<file path="src/rtl/led_pkg.sv">
// Shared encodings for the LED pattern generator.
package led_pkg;

  // Width of the BREATHE duty and pwm counters.
  localparam int unsigned PWM_W = 8;

  typedef enum logic [1:0] {
    MODE_COUNT   = 2'b00,
    MODE_SHIFT   = 2'b01,
    MODE_BOUNCE  = 2'b10,
    MODE_BREATHE = 2'b11
  } mode_e;

  typedef enum logic {
    DIR_LEFT  = 1'b0,
    DIR_RIGHT = 1'b1
  } bounce_dir_e;

  typedef enum logic {
    DIR_UP   = 1'b0,
    DIR_DOWN = 1'b1
  } breathe_dir_e;

endpackage

</file>
<file path="src/rtl/tick_prescaler.sv">
// Step prescaler: counts enabled cycles 0..TICK_DIV-1 and flags the last one.
// The count only advances while en is high, so a pause resumes where it left off.
module tick_prescaler #(
  parameter int unsigned TICK_DIV = 15625000
) (
  input  logic clk_125,
  input  logic rst,
  input  logic en,
  output logic step
);

  localparam int unsigned CNT_W = (TICK_DIV > 1) ? $clog2(TICK_DIV) : 1;
  localparam logic [CNT_W-1:0] CNT_MAX = CNT_W'(TICK_DIV - 1);

  logic [CNT_W-1:0] cnt_q, cnt_d;

  // Step on the last enabled count; wrap on the same cycle.
  always_comb begin
    cnt_d = cnt_q;
    step  = en && (cnt_q == CNT_MAX);
    if (step) begin
      cnt_d = '0;
    end else if (en) begin
      cnt_d = cnt_q + 1'b1;
    end
  end

  // Count register; reset discards any partially elapsed step.
  always_ff @(posedge clk_125) begin
    if (rst) begin
      cnt_q <= '0;
    end else begin
      cnt_q <= cnt_d;
    end
  end

endmodule

</file>
<file path="src/rtl/led_pattern_gen.sv">
// LED pattern generator: COUNT, SHIFT, BOUNCE and (optionally) BREATHE patterns,
// advanced once per prescaler step. Define LED_BREATHE_EN to build the BREATHE
// duty/pwm logic; without it mode 11 is treated as COUNT.
module led_pattern_gen
  import led_pkg::*;
#(
  parameter int unsigned LED_W    = 4,
  parameter int unsigned TICK_DIV = 15625000,
  parameter int unsigned BR_STEP  = 16
) (
  input  logic             clk_125,
  input  logic             rst,
  input  logic             en,
  input  logic [1:0]       mode,
  output logic [LED_W-1:0] led,
  output logic             tick
);

  // Reject unusable parameter sets at elaboration.
  if (LED_W == 0 || TICK_DIV == 0 || BR_STEP == 0 || BR_STEP > 255) begin : g_param_check
    $error("led_pattern_gen: parameter out of range");
  end

  logic             step;
  mode_e            mode_in, mode_q, mode_d;
  logic [LED_W-1:0] pattern_q, pattern_d;
  logic [LED_W-1:0] led_q, led_d;
  logic [LED_W-1:0] bnc_pat;
  bounce_dir_e      bdir_q, bdir_d, bnc_dir;
  logic             tick_q;

`ifdef LED_BREATHE_EN
  localparam logic [PWM_W-1:0] BR_INC   = PWM_W'(BR_STEP);
  localparam logic [PWM_W-1:0] DUTY_MAX = {PWM_W{1'b1}};

  logic [PWM_W-1:0] duty_q, duty_d, br_duty;
  logic [PWM_W-1:0] pwm_q, pwm_d;
  logic [PWM_W:0]   duty_sum;
  breathe_dir_e     brdir_q, brdir_d, br_dir;
`endif

  tick_prescaler #(
    .TICK_DIV(TICK_DIV)
  ) u_prescaler (
    .clk_125(clk_125),
    .rst    (rst),
    .en     (en),
    .step   (step)
  );

  // Effective mode: without the BREATHE build, mode 11 aliases COUNT.
  always_comb begin
`ifdef LED_BREATHE_EN
    mode_in = mode_e'(mode);
`else
    mode_in = (mode_e'(mode) == MODE_BREATHE) ? MODE_COUNT : mode_e'(mode);
`endif
  end

  // BOUNCE FSM next state: turn around when the lit bit reaches an end.
  always_comb begin
    bnc_pat = pattern_q;
    bnc_dir = bdir_q;
    if (LED_W > 1) begin
      unique case (bdir_q)
        DIR_LEFT: begin
          if (pattern_q[LED_W-1]) begin
            bnc_dir = DIR_RIGHT;
            bnc_pat = pattern_q >> 1;
          end else begin
            bnc_pat = pattern_q << 1;
          end
        end
        DIR_RIGHT: begin
          if (pattern_q[0]) begin
            bnc_dir = DIR_LEFT;
            bnc_pat = pattern_q << 1;
          end else begin
            bnc_pat = pattern_q >> 1;
          end
        end
      endcase
    end
  end

`ifdef LED_BREATHE_EN
  // BREATHE FSM next state: saturating ramp, reversing at either end.
  always_comb begin
    duty_sum = {1'b0, duty_q} + {1'b0, BR_INC};
    br_duty  = duty_q;
    br_dir   = brdir_q;
    unique case (brdir_q)
      DIR_UP: begin
        if (duty_sum >= {1'b0, DUTY_MAX}) begin
          br_duty = DUTY_MAX;
          br_dir  = DIR_DOWN;
        end else begin
          br_duty = duty_sum[PWM_W-1:0];
        end
      end
      DIR_DOWN: begin
        if (duty_q <= BR_INC) begin
          br_duty = '0;
          br_dir  = DIR_UP;
        end else begin
          br_duty = duty_q - BR_INC;
        end
      end
    endcase
  end
`endif

  // Step logic: a mode change loads the new mode's start state, else advance.
  always_comb begin
    mode_d    = mode_q;
    pattern_d = pattern_q;
    bdir_d    = bdir_q;
    led_d     = led_q;
`ifdef LED_BREATHE_EN
    duty_d    = duty_q;
    brdir_d   = brdir_q;
    pwm_d     = en ? pwm_q + 1'b1 : pwm_q;
`endif
    if (step) begin
      mode_d = mode_in;
      if (mode_in != mode_q) begin
        unique case (mode_in)
          MODE_COUNT:  pattern_d = '0;
          MODE_SHIFT:  pattern_d = LED_W'(1);
          MODE_BOUNCE: begin
            pattern_d = LED_W'(1);
            bdir_d    = DIR_LEFT;
          end
`ifdef LED_BREATHE_EN
          MODE_BREATHE: begin
            duty_d  = '0;
            brdir_d = DIR_UP;
          end
`endif
          default: ;
        endcase
      end else begin
        unique case (mode_q)
          MODE_COUNT:  pattern_d = pattern_q + 1'b1;
          MODE_SHIFT:  pattern_d = (pattern_q << 1) | (pattern_q >> (LED_W - 1));
          MODE_BOUNCE: begin
            pattern_d = bnc_pat;
            bdir_d    = bnc_dir;
          end
`ifdef LED_BREATHE_EN
          MODE_BREATHE: begin
            duty_d  = br_duty;
            brdir_d = br_dir;
          end
`endif
          default: ;
        endcase
      end
      led_d = pattern_d;
    end
`ifdef LED_BREATHE_EN
    // In BREATHE every enabled cycle refreshes led from the pwm compare.
    if (en && mode_d == MODE_BREATHE) begin
      led_d = {LED_W{pwm_q < duty_d}};
    end
`endif
  end

  // State registers; reset takes priority over enable and step.
  always_ff @(posedge clk_125) begin
    if (rst) begin
      mode_q    <= MODE_COUNT;
      pattern_q <= '0;
      led_q     <= '0;
      tick_q    <= 1'b0;
      bdir_q    <= DIR_LEFT;
`ifdef LED_BREATHE_EN
      duty_q    <= '0;
      brdir_q   <= DIR_UP;
      pwm_q     <= '0;
`endif
    end else begin
      mode_q    <= mode_d;
      pattern_q <= pattern_d;
      led_q     <= led_d;
      tick_q    <= step;
      bdir_q    <= bdir_d;
`ifdef LED_BREATHE_EN
      duty_q    <= duty_d;
      brdir_q   <= brdir_d;
      pwm_q     <= pwm_d;
`endif
    end
  end

  assign led  = led_q;
  assign tick = tick_q;

endmodule

</file>
<file path="config.mk">
export PLATFORM = ihp-sg13g2
export DESIGN_NAME = led_pattern_gen
export DESIGN_NICKNAME = d
export VERILOG_FILES = /design/src/rtl/led_pkg.sv /design/src/rtl/tick_prescaler.sv /design/src/rtl/led_pattern_gen.sv
export SDC_FILE = /design/constraint.sdc
export NUM_CORES = 1
export LEC_CHECK = 0
export BUFFER_PORTS_ARGS = -buffer_cell sg13g2_buf_4
export CORE_MARGIN = 20
export CORE_UTILIZATION = 38
export DETAILED_ROUTE_END_ITERATION = 6
export PLACE_DENSITY = 0.57
export SLEW_MARGIN = 0
export SYNTH_ARGS = -nofsm -noshare
export SYNTH_HDL_FRONTEND = slang
export SYNTH_HIERARCHICAL = 1
export SYNTH_SLANG_ARGS = --single-unit
</file>
<file path="constraint.sdc">
create_clock -name clk_125 -period 2.1 [get_ports clk_125]
set_clock_uncertainty 0.15 [all_clocks]
set_input_delay 0.21 -clock clk_125 [delete_from_list [all_inputs] [get_ports clk_125]]
set_output_delay 0.21 -clock clk_125 [all_outputs]
set_load 0.05 [all_outputs]
</file>
**Word level (Yosys, flattened, before mapping)**

Index checks and enable logic that the tools add are counted.

- Eq/ne operators: 9
- Add/sub/neg operators: 2
- Bitwise logic cells: 2
- Multipliers: 0
- Reductions and logical operators: 9
- Divide/modulo/power cells: 0
- Magnitude comparators: 0
- Multiplexer cells: 13
- Shift operators: 0

Operators with widths:

| cell | count |
|---|---|
| $add A24 B1 Y24 const B | 1 |
| $eq A24 B24 Y1 const B | 1 |
| $pmux W4 S2 | 2 |
| $mux W4 | 3 |
| $pmux W4 S3 | 1 |
| $eq A2 B2 Y1 const B | 3 |
| $reduce_and A3 Y1 | 2 |
| $mux W1 | 5 |
| $add A4 B1 Y4 const B | 1 |
| $eq A2 B1 Y1 const B | 2 |
| $logic_not A2 Y1 | 2 |
| $or A4 B1 Y4 | 1 |
| $reduce_bool A4 Y1 | 1 |
| $reduce_or A2 Y1 | 2 |
| $ne A3 B2 Y1 const B | 1 |
| $mux W2 | 1 |
| $ne A2 B1 Y1 const B | 1 |
| $ne A2 B2 Y1 | 1 |
| $pmux W1 S2 | 1 |
| $reduce_bool A2 Y1 | 1 |
| $logic_and A1 B1 Y1 | 1 |
| $not A1 Y1 | 1 |

- Word-level logic and storage cells: 40
- Register bits after elaboration: 32
- Output and inout bits: 5
- ROM bits: 0
- Latch bits: 0
- Memory bits (writable): 0
- Bits of input ports: 5
- Memories kept: 0

**Depth between registers and ports, before layout**

Gate-level depths: netlist of the first run.

- Word-level depth: 6
- Depth in mapped cells: 8
- Gate-level depth less buffers: 8

**By module**

The synthesis of the first run kept the hierarchy.

Modules (own cells, without submodules):

| module | area each (µm²) | seq. area each (µm²) | instances | cells each |
|---|---|---|---|---|
| tick_prescaler | 2255.3 | 1175.7 | 1 | 130 |
| led_pattern_gen | 1112.2 | 391.9 | 1 | 77 |

**Worst setup path after synthesis of the first run**

Ideal clock, no wire load.

- Path type: register -> register
- Start point: reg u_prescaler.cnt_q[19]
- End point: reg led_q[0], in the netlist led[0]
- Buffers on the path: 0
- Library setup time: 120 ps
- Stages on the path, launching flop included: 8
- Data required time: 1830 ps
- Period minus slack after synthesis: 1541 ps
- Arrival: 1271 ps
- Path slack: 559 ps
- Path through: dfrbpq_1 -> inv_1 -> nor4_1 -> nand4_1 -> nor4_1 -> nand2b_1 -> or4_1 -> nand3_1

- Word-level cells in the longest chain between the ends: 3

RTL lines:

| item | RTL line | source |
|---|---|---|
| start: declaration | tick_prescaler.sv:15 | `logic [CNT_W-1:0] cnt_q, cnt_d;` |
| start signal: assignment | tick_prescaler.sv:33 | `cnt_q <= cnt_d;` |
| $eq A24 B24 Y1 | tick_prescaler.sv:20 | `step = en && (cnt_q == CNT_MAX);` |
| $logic_and A1 B1 Y1 | tick_prescaler.sv:20 |  |
| via step | led_pattern_gen.sv:24 | `logic step;` |
| $reduce_and A3 Y1 (no line) | - |  |
| end signal: assignment | led_pattern_gen.sv:185 | `led_q <= led_d;` |
| end: declaration | led_pattern_gen.sv:27 | `logic [LED_W-1:0] led_q, led_d;` |

The timed path passes the listed nets, and every way through them passes these cells.
A chain may end at the register's enable or synchronous reset.

**Worst setup path in the final report of the first run**

- Start point: reg u_prescaler.cnt_q[19]
- End point: reg led_q[2], in the netlist led[2]

The elaborated chain is that of the path after synthesis.

==> results of run 1 <==
[stage by stage]
stage / worst slack (ns) / power [mW] / cells
6_report: 0.468 / 1.15 / 260
4_1_cts: 0.459 / 1.17 / 260
2_1_floorplan: 0.559 / 0.858 / 237
5_1_grt: 0.290 / 1.20 / 260
3_5_place_dp: 0.488 / 0.868 / 250
3_3_place_gp: 0.528 / 0.868 / 250
[timing repair]
item / CTS / global route
hold endpoints to repair: 2 / 0
setup endpoints to repair: 0 / 0
hold buffers: 1 / 0
[worst max-delay path by stage]
stage	startpoint	endpoint	slack, ns	depth (start not counted)
floorplan	u_prescaler/cnt_q[19]	led[0]	0.56	7
global placement	u_prescaler/cnt_q[9]	u_prescaler/cnt_q[21]	0.53	5
detailed placement	u_prescaler/cnt_q[19]	led[2]	0.49	8
CTS	u_prescaler/cnt_q[19]	led[2]	0.46	8
global route	u_prescaler/cnt_q[19]	led[2]	0.29	8
finish	u_prescaler/cnt_q[19]	led[2]	0.47	8
[per-layer routing]
metal   up-vias  wire length [um]  track usage
Metal5        -                 1            0
Metal4        2               110     0.000266
Metal3       27              1960       0.0571
Metal2      620              2830        0.117
Metal1      802                 -            -
[kinds of logic after synthesis]
group,synth area share
AND/OR/NAND/NOR,0.304
AO/OA/AOI/OAI,0.0700
flip-flops,0.466
XOR/XNOR,0.112
buffers and inverters,0.0442
other,0.00431
[worst max-delay path, cell delays in order, from the launching register on]
cell      delay [ns]
dfrbpq_1        0.22
inv_1           0.05
nor4_1          0.22
nand4_1         0.15
nor4_1          0.14
buf_1           0.18
nand2b_1        0.11
a21o_1          0.17
o21ai_1         0.10
[layout make-up]
type | instances | area (sq um) | share of cell area
multi-input combinational | 158 | 1640 | 0.427
sequential | 32 | 1570 | 0.409
tie | 32 | 232 | 0.0606
timing repair buffer | 19 | 212 | 0.0554
clock buffer | 9 | 131 | 0.0341
inverter | 10 | 54.4 | 0.0142
[state kept, by name, summed over array words and instances, names as in the netlist]
register	cells
bdir_q	1
led	4
mode_q	2
tick	1
u_prescaler/cnt_q	24
[cells in the mapped netlist, drive strengths merged, types with 7 or more instances]
cell type | number | area [sq um]
and2 | 7 | 63.5
dfrbpq | 32 | 1570
inv | 10 | 54.4
nand2 | 17 | 123
nand3 | 9 | 81.6
nand4 | 13 | 142
nor2 | 35 | 276
nor2b | 9 | 92.5
o21ai | 8 | 72.6
xnor2 | 7 | 102
xor2 | 19 | 276
[power by group through the flow]
stage / Sequential, mW / Combinational, mW / Clock [mW]
2_1_floorplan: 0.839 / 0.0187 / 0
3_3_place_gp: 0.840 / 0.0285 / 0
3_5_place_dp: 0.840 / 0.0285 / 0
4_1_cts: 0.830 / 0.0297 / 0.305
5_1_grt: 0.830 / 0.0345 / 0.331
6_report: 0.831 / 0.0298 / 0.291
==> flow_summary.ini, run 1 <==
[clock_tree]
root_buffer = buf_4
cts_resized = 0
clockBufferDepth = 2
clock-sinks = 32
cts_setup_buffers = 0
cts_buffers = 9
cts_tree = done
cts_htree_levels = 3
clk_pin_slew_worst_paths_ns = 0.04
insertion_delay_ns = 0.22

[yosys]
synth.cell_area_sq_um = 3370
ys_warn_count = 4
synth_cell_types = 33
synthFlopType = dfrbpq_1
seq_area_frac_synth = 0.466
syn_inst = 207
synth.avg_cell_area_sq_um = 16.3
ys_ff_latch = 32

[critical_path]
critPathMaxFanout = 7
cp-end-kind = flip-flop
regToRegSetupSlack_ns = 0.47
r2r_end = led[2]
rr_startpoint = u_prescaler/cnt_q[19]
r2r_cells = 8
setup.worst_path.start_class = flip-flop
crit_type = reg -> reg
arrival_ns = 1.57
cp.required_ns = 2.04

[global_routing]
grt_max_degree = 9
overflow = 0
grt_util_all_layers = 0.0415
antenna_found_initial = 0
grt_pass1_wl_um = 8100
grt_pass1_vias = 1422

[sta]
maxSlewHeadroom = 0.878
final.setup.tns_ns = 0
post-route-period-util = 0.777
max_clock_freq_ghz = 0.613
worst_pin_slew_ns = 0.306
hold-worst-slack_ns = 0.0351
period_minus_slack_ns = 1.63
setup_violations = 0
drv_fanout = 0
hold_violations = 0
final_max_slew_viol_count = 0
rsz0062_at_grt = no

[pwr]
leakage_nw = 300
comb_power_share = 0.026
ir_worst_vdd_mv = 2.55
power.internal_mw = 0.996
switching_share = 0.134
power_density_nw_per_um2 = 300
seq_power_share = 0.722
p_sw_mw = 0.154
power_frac_clock = 0.252

[drt]
drc_errors = 0
wl_per_cell_um = 18.9
via_per_inst = 5.58
firstDrtPassIters = 4
drt_iter0_drc = 91
vias = 1451
routed_wl_um = 4910
ant_nets = 0

[finish]
antenna_cells = 0
mostFrequentLayoutCells = 32 x dfrbpq_1, 32 x tiehi, 29 x nor2_1, 19 x xor2_1, 18 x buf_4
area_delta_synth_final_pct = 13.8
final_area_sq_um = 3830
layout.nets = 267
final_layout_size_suffix_gt1_frac = 0.119
fill_cells = 536
fin_util = 0.451

[min_path]
hold_start = en
hold_class = in -> reg
hold_end = u_prescaler/cnt_q[0]
hold_depth = 3

[placement]
placed_area_sq_um = 3690
dp_hpwl_um = 3790
gp_congestion = 0.453
port-buffer-count = 9

[floorplan]
coreArea_sq_um = 8490
die_height_um = 134
tap_cells = 0
die_x_um = 134
num_rows = 24
ios = 10
dieArea_sq_um = 18000
start_util = 0.397

[job]
maxCapViolCount = 0

[outcome]
status = finished, final reports clean
Note: power is estimated with default switching activity, not from simulation.
==> run 2: changes to the inputs <==
--- a/config.mk
+++ b/config.mk
@@ -5,6 +5,7 @@
 export SDC_FILE = /design/constraint.sdc
 export NUM_CORES = 1
 export LEC_CHECK = 0
+export ABC_AREA = 1
 export BUFFER_PORTS_ARGS = -buffer_cell sg13g2_buf_4
 export CORE_MARGIN = 20
 export CORE_UTILIZATION = 38
==> constraint.sdc (replaced) <==
create_clock -name clk_125 -period 1.63 [get_ports clk_125]
set_clock_uncertainty 0.15 [all_clocks]
set_input_delay 0.163 -clock clk_125 [delete_from_list [all_inputs] [get_ports clk_125]]
set_output_delay 0.163 -clock clk_125 [all_outputs]
set_load 0.05 [all_outputs]
==> flow_summary.ini, run 2 <==
[drt]
wl_per_cell_um = 17.3
via_per_inst = 5.21
drc_errors = 0
vias = 1569
routed_wl_um = 5200
drt_iter0_drc = 98
ant_nets = 0
firstDrtPassIters = 4

[sta]
maxSlewHeadroom = 0.882
drv_fanout = 0
final_max_slew_viol_count = 0
worst_pin_slew_ns = 0.296
setup_violations = 0
max_clock_freq_ghz = 0.645
rsz0062_at_grt = no
period_minus_slack_ns = 1.55
hold_violations = 0
post-route-period-util = 0.952
setup_ws_ns = 0.0785

[clock_tree]
cts_htree_levels = 3
insertion_delay_ns = 0.22
cts_tree = done
root_buffer = buf_4
cts_buffers = 9
clk_pin_slew_worst_paths_ns = 0.04
clock-sinks = 32
clockBufferDepth = 2

[yosys]
synth_cell_types = 27
yosys.cell_count.top_type = nand2_1
synth_top_area_cell = dfrbpq_1
ys_ff_latch = 32
synth.cell_area_sq_um = 3300
synth.top_cell.area_share = 0.475
synth.avg_cell_area_sq_um = 13.8
ys_warn_count = 4
ys_top_cells_by_count = 47 x nand2_1, 35 x inv_1, 32 x dfrbpq_1, 30 x nor2_1, 23 x nor3_1
syn_inst = 240
seq_area_frac_synth = 0.475
synthFlopType = dfrbpq_1
synth.area.top_cells = dfrbpq_1 47%, nand2_1 10%, nor2_1 6.6%

[critical_path]
critPathMaxFanout = 6
crit_path_max_incr_delay_ns = 0.35
crit_slowest_cell = dlygate4sd3_1
critPathBufInv = 3
cp.required_ns = 1.59
crit_type = in -> reg
cp-end-kind = flip-flop
cp_cell_sequence = dlygate4sd3_1 -> buf_4 -> inv_1 -> nor2_2 -> nand3_1 -> nor3_2 -> nand3_1 -> nor2b_2 -> nand2_2 -> nand2_2 -> nor2b_2
cp_top_family = simple AND/OR/NAND/NOR gates
setup.worst_path.start_class = input pin
arrival_ns = 1.51

[finish]
mostFrequentLayoutCells = 46 x nand2_1, 34 x inv_1, 32 x dfrbpq_1, 32 x tiehi, 30 x nor2_1
layout_commonest_cell = nand2_1
final_area_sq_um = 3920
top_register = u_prescaler/cnt_q
final_layout_size_suffix_gt1_frac = 0.130
area_delta_synth_final_pct = 18.6
antenna_cells = 0
fin_cells = 301
layout.nets = 308
largest_reg_flops = 24
fill_cells = 513

[global_routing]
grt_pass1_wl_um = 8810
grt_util_all_layers = 0.0453
grt_max_degree = 9
grt_pass1_vias = 1585
overflow = 0
antenna_found_initial = 0

[pwr]
ir_worst_vdd_mv = 3.55
leakage_nw = 264
power.internal_mw = 1.28
power_frac_clock = 0.256
switching_share = 0.140
seq_power_share = 0.716
comb_power_share = 0.028
finalPower_mw = 1.49
p_sw_mw = 0.209
power_density_nw_per_um2 = 381

[floorplan]
start_util = 0.410
num_rows = 23
dieArea_sq_um = 17700
die_x_um = 133
coreArea_sq_um = 8050
die_height_um = 133
tap_cells = 0
ios = 10

[placement]
port-buffer-count = 9
placed_area_sq_um = 3680
pre_cts_ws_ns = -0.0214
dp_hpwl_um = 4020
dp_cells = 286
gp_congestion = 0.456

[min_path]
hold_class = in -> reg

[job]
maxCapViolCount = 0

[outcome]
status = finished, final reports clean
==> run 2: cell types whose count changed after synthesis, sizes merged, moves of 6 or more <==
cell,previous run,this run
xor2,19,1
o21ai,8,2
nand3,9,15
inv,10,36
nor3,5,26
a21oi,5,18
nand2,17,51
nand4,13,6
==> run 2: power groups by stage <==
stage	Clock (mW)	Sequential, mW	Combinational [mW]
global route	0.428	1.07	0.0478
detailed placement	0	1.08	0.0368
finish	0.382	1.07	0.0419
CTS	0.393	1.07	0.0415
floorplan	0	1.08	0.0227
global placement	0	1.08	0.0366
==> run 2: tightest hold or removal path: cells and delay by family <==
kind            cells  cell delay [ns]
compound gates      1             0.06
simple gates        1             0.09
buf+inv             1             0.07
==> run 2: layer usage <==
layer,vias up,GRT usage,wire [um]
Metal1,890,-,-
Metal2,672,0.111,2880
Metal3,7,0.0745,2280
Metal4,0,0,38
Metal5,-,0,0
==> run 2: area by class of cell <==
| class | count | area [sq um] | area share |
|---|---|---|---|
| repair buffers | 24 | 269 | 0.0686 |
| inverters | 36 | 200 | 0.0510 |
| clock buffers | 9 | 131 | 0.0334 |
| flip-flops and latches | 32 | 1570 | 0.400 |
| multi-input cells | 168 | 1520 | 0.387 |
| tie cells | 32 | 232 | 0.0593 |
==> run 2: path summary, 6_finish.rpt <==
kind	start	end	slack (ns)	cells past startpoint
max reg2reg	u_prescaler/cnt_q[3]	u_prescaler/cnt_q[15]	0.13	9
min	mode[1]	mode_q[0]	0.05	3
min reg2reg	u_prescaler/cnt_q[13]	u_prescaler/cnt_q[13]	0.15	2
max	en	u_prescaler/cnt_q[15]	0.08	11
==> run 2: per-stage QoR <==
step	TNS (ns)	hold WS, ns	util
global route	0	0.0273	0.486
global placement	-0.0395	0.140	0.457
floorplan	0	0.0629	-
finish	0	0.0468	0.486
CTS	0	0.0361	0.480
detailed placement	-0.0214	0.145	0.457
==> run 2: cell families (layout without fill, tap and decap cells) <==
logic type             Yosys count  in the layout  share of synthesized area
XOR/XNOR                         3              3                     0.0132
AO/OA/AOI/OAI                   21             21                     0.0627
flip-flops                      32             32                      0.475
AND/OR/NAND/NOR                144            144                      0.375
buffers and inverters           38             69                     0.0698
other                            2             32                    0.00440
==> run 2: what timing repair did <==
action                                 in CTS  in global routing
setup buffers                               0                  3
pin swaps                                   0                  5
resized for setup                           1                  4
setup endpoints to repair                   1                 31
hold buffers                                3                  0
endpoints found under the hold margin       8                  0
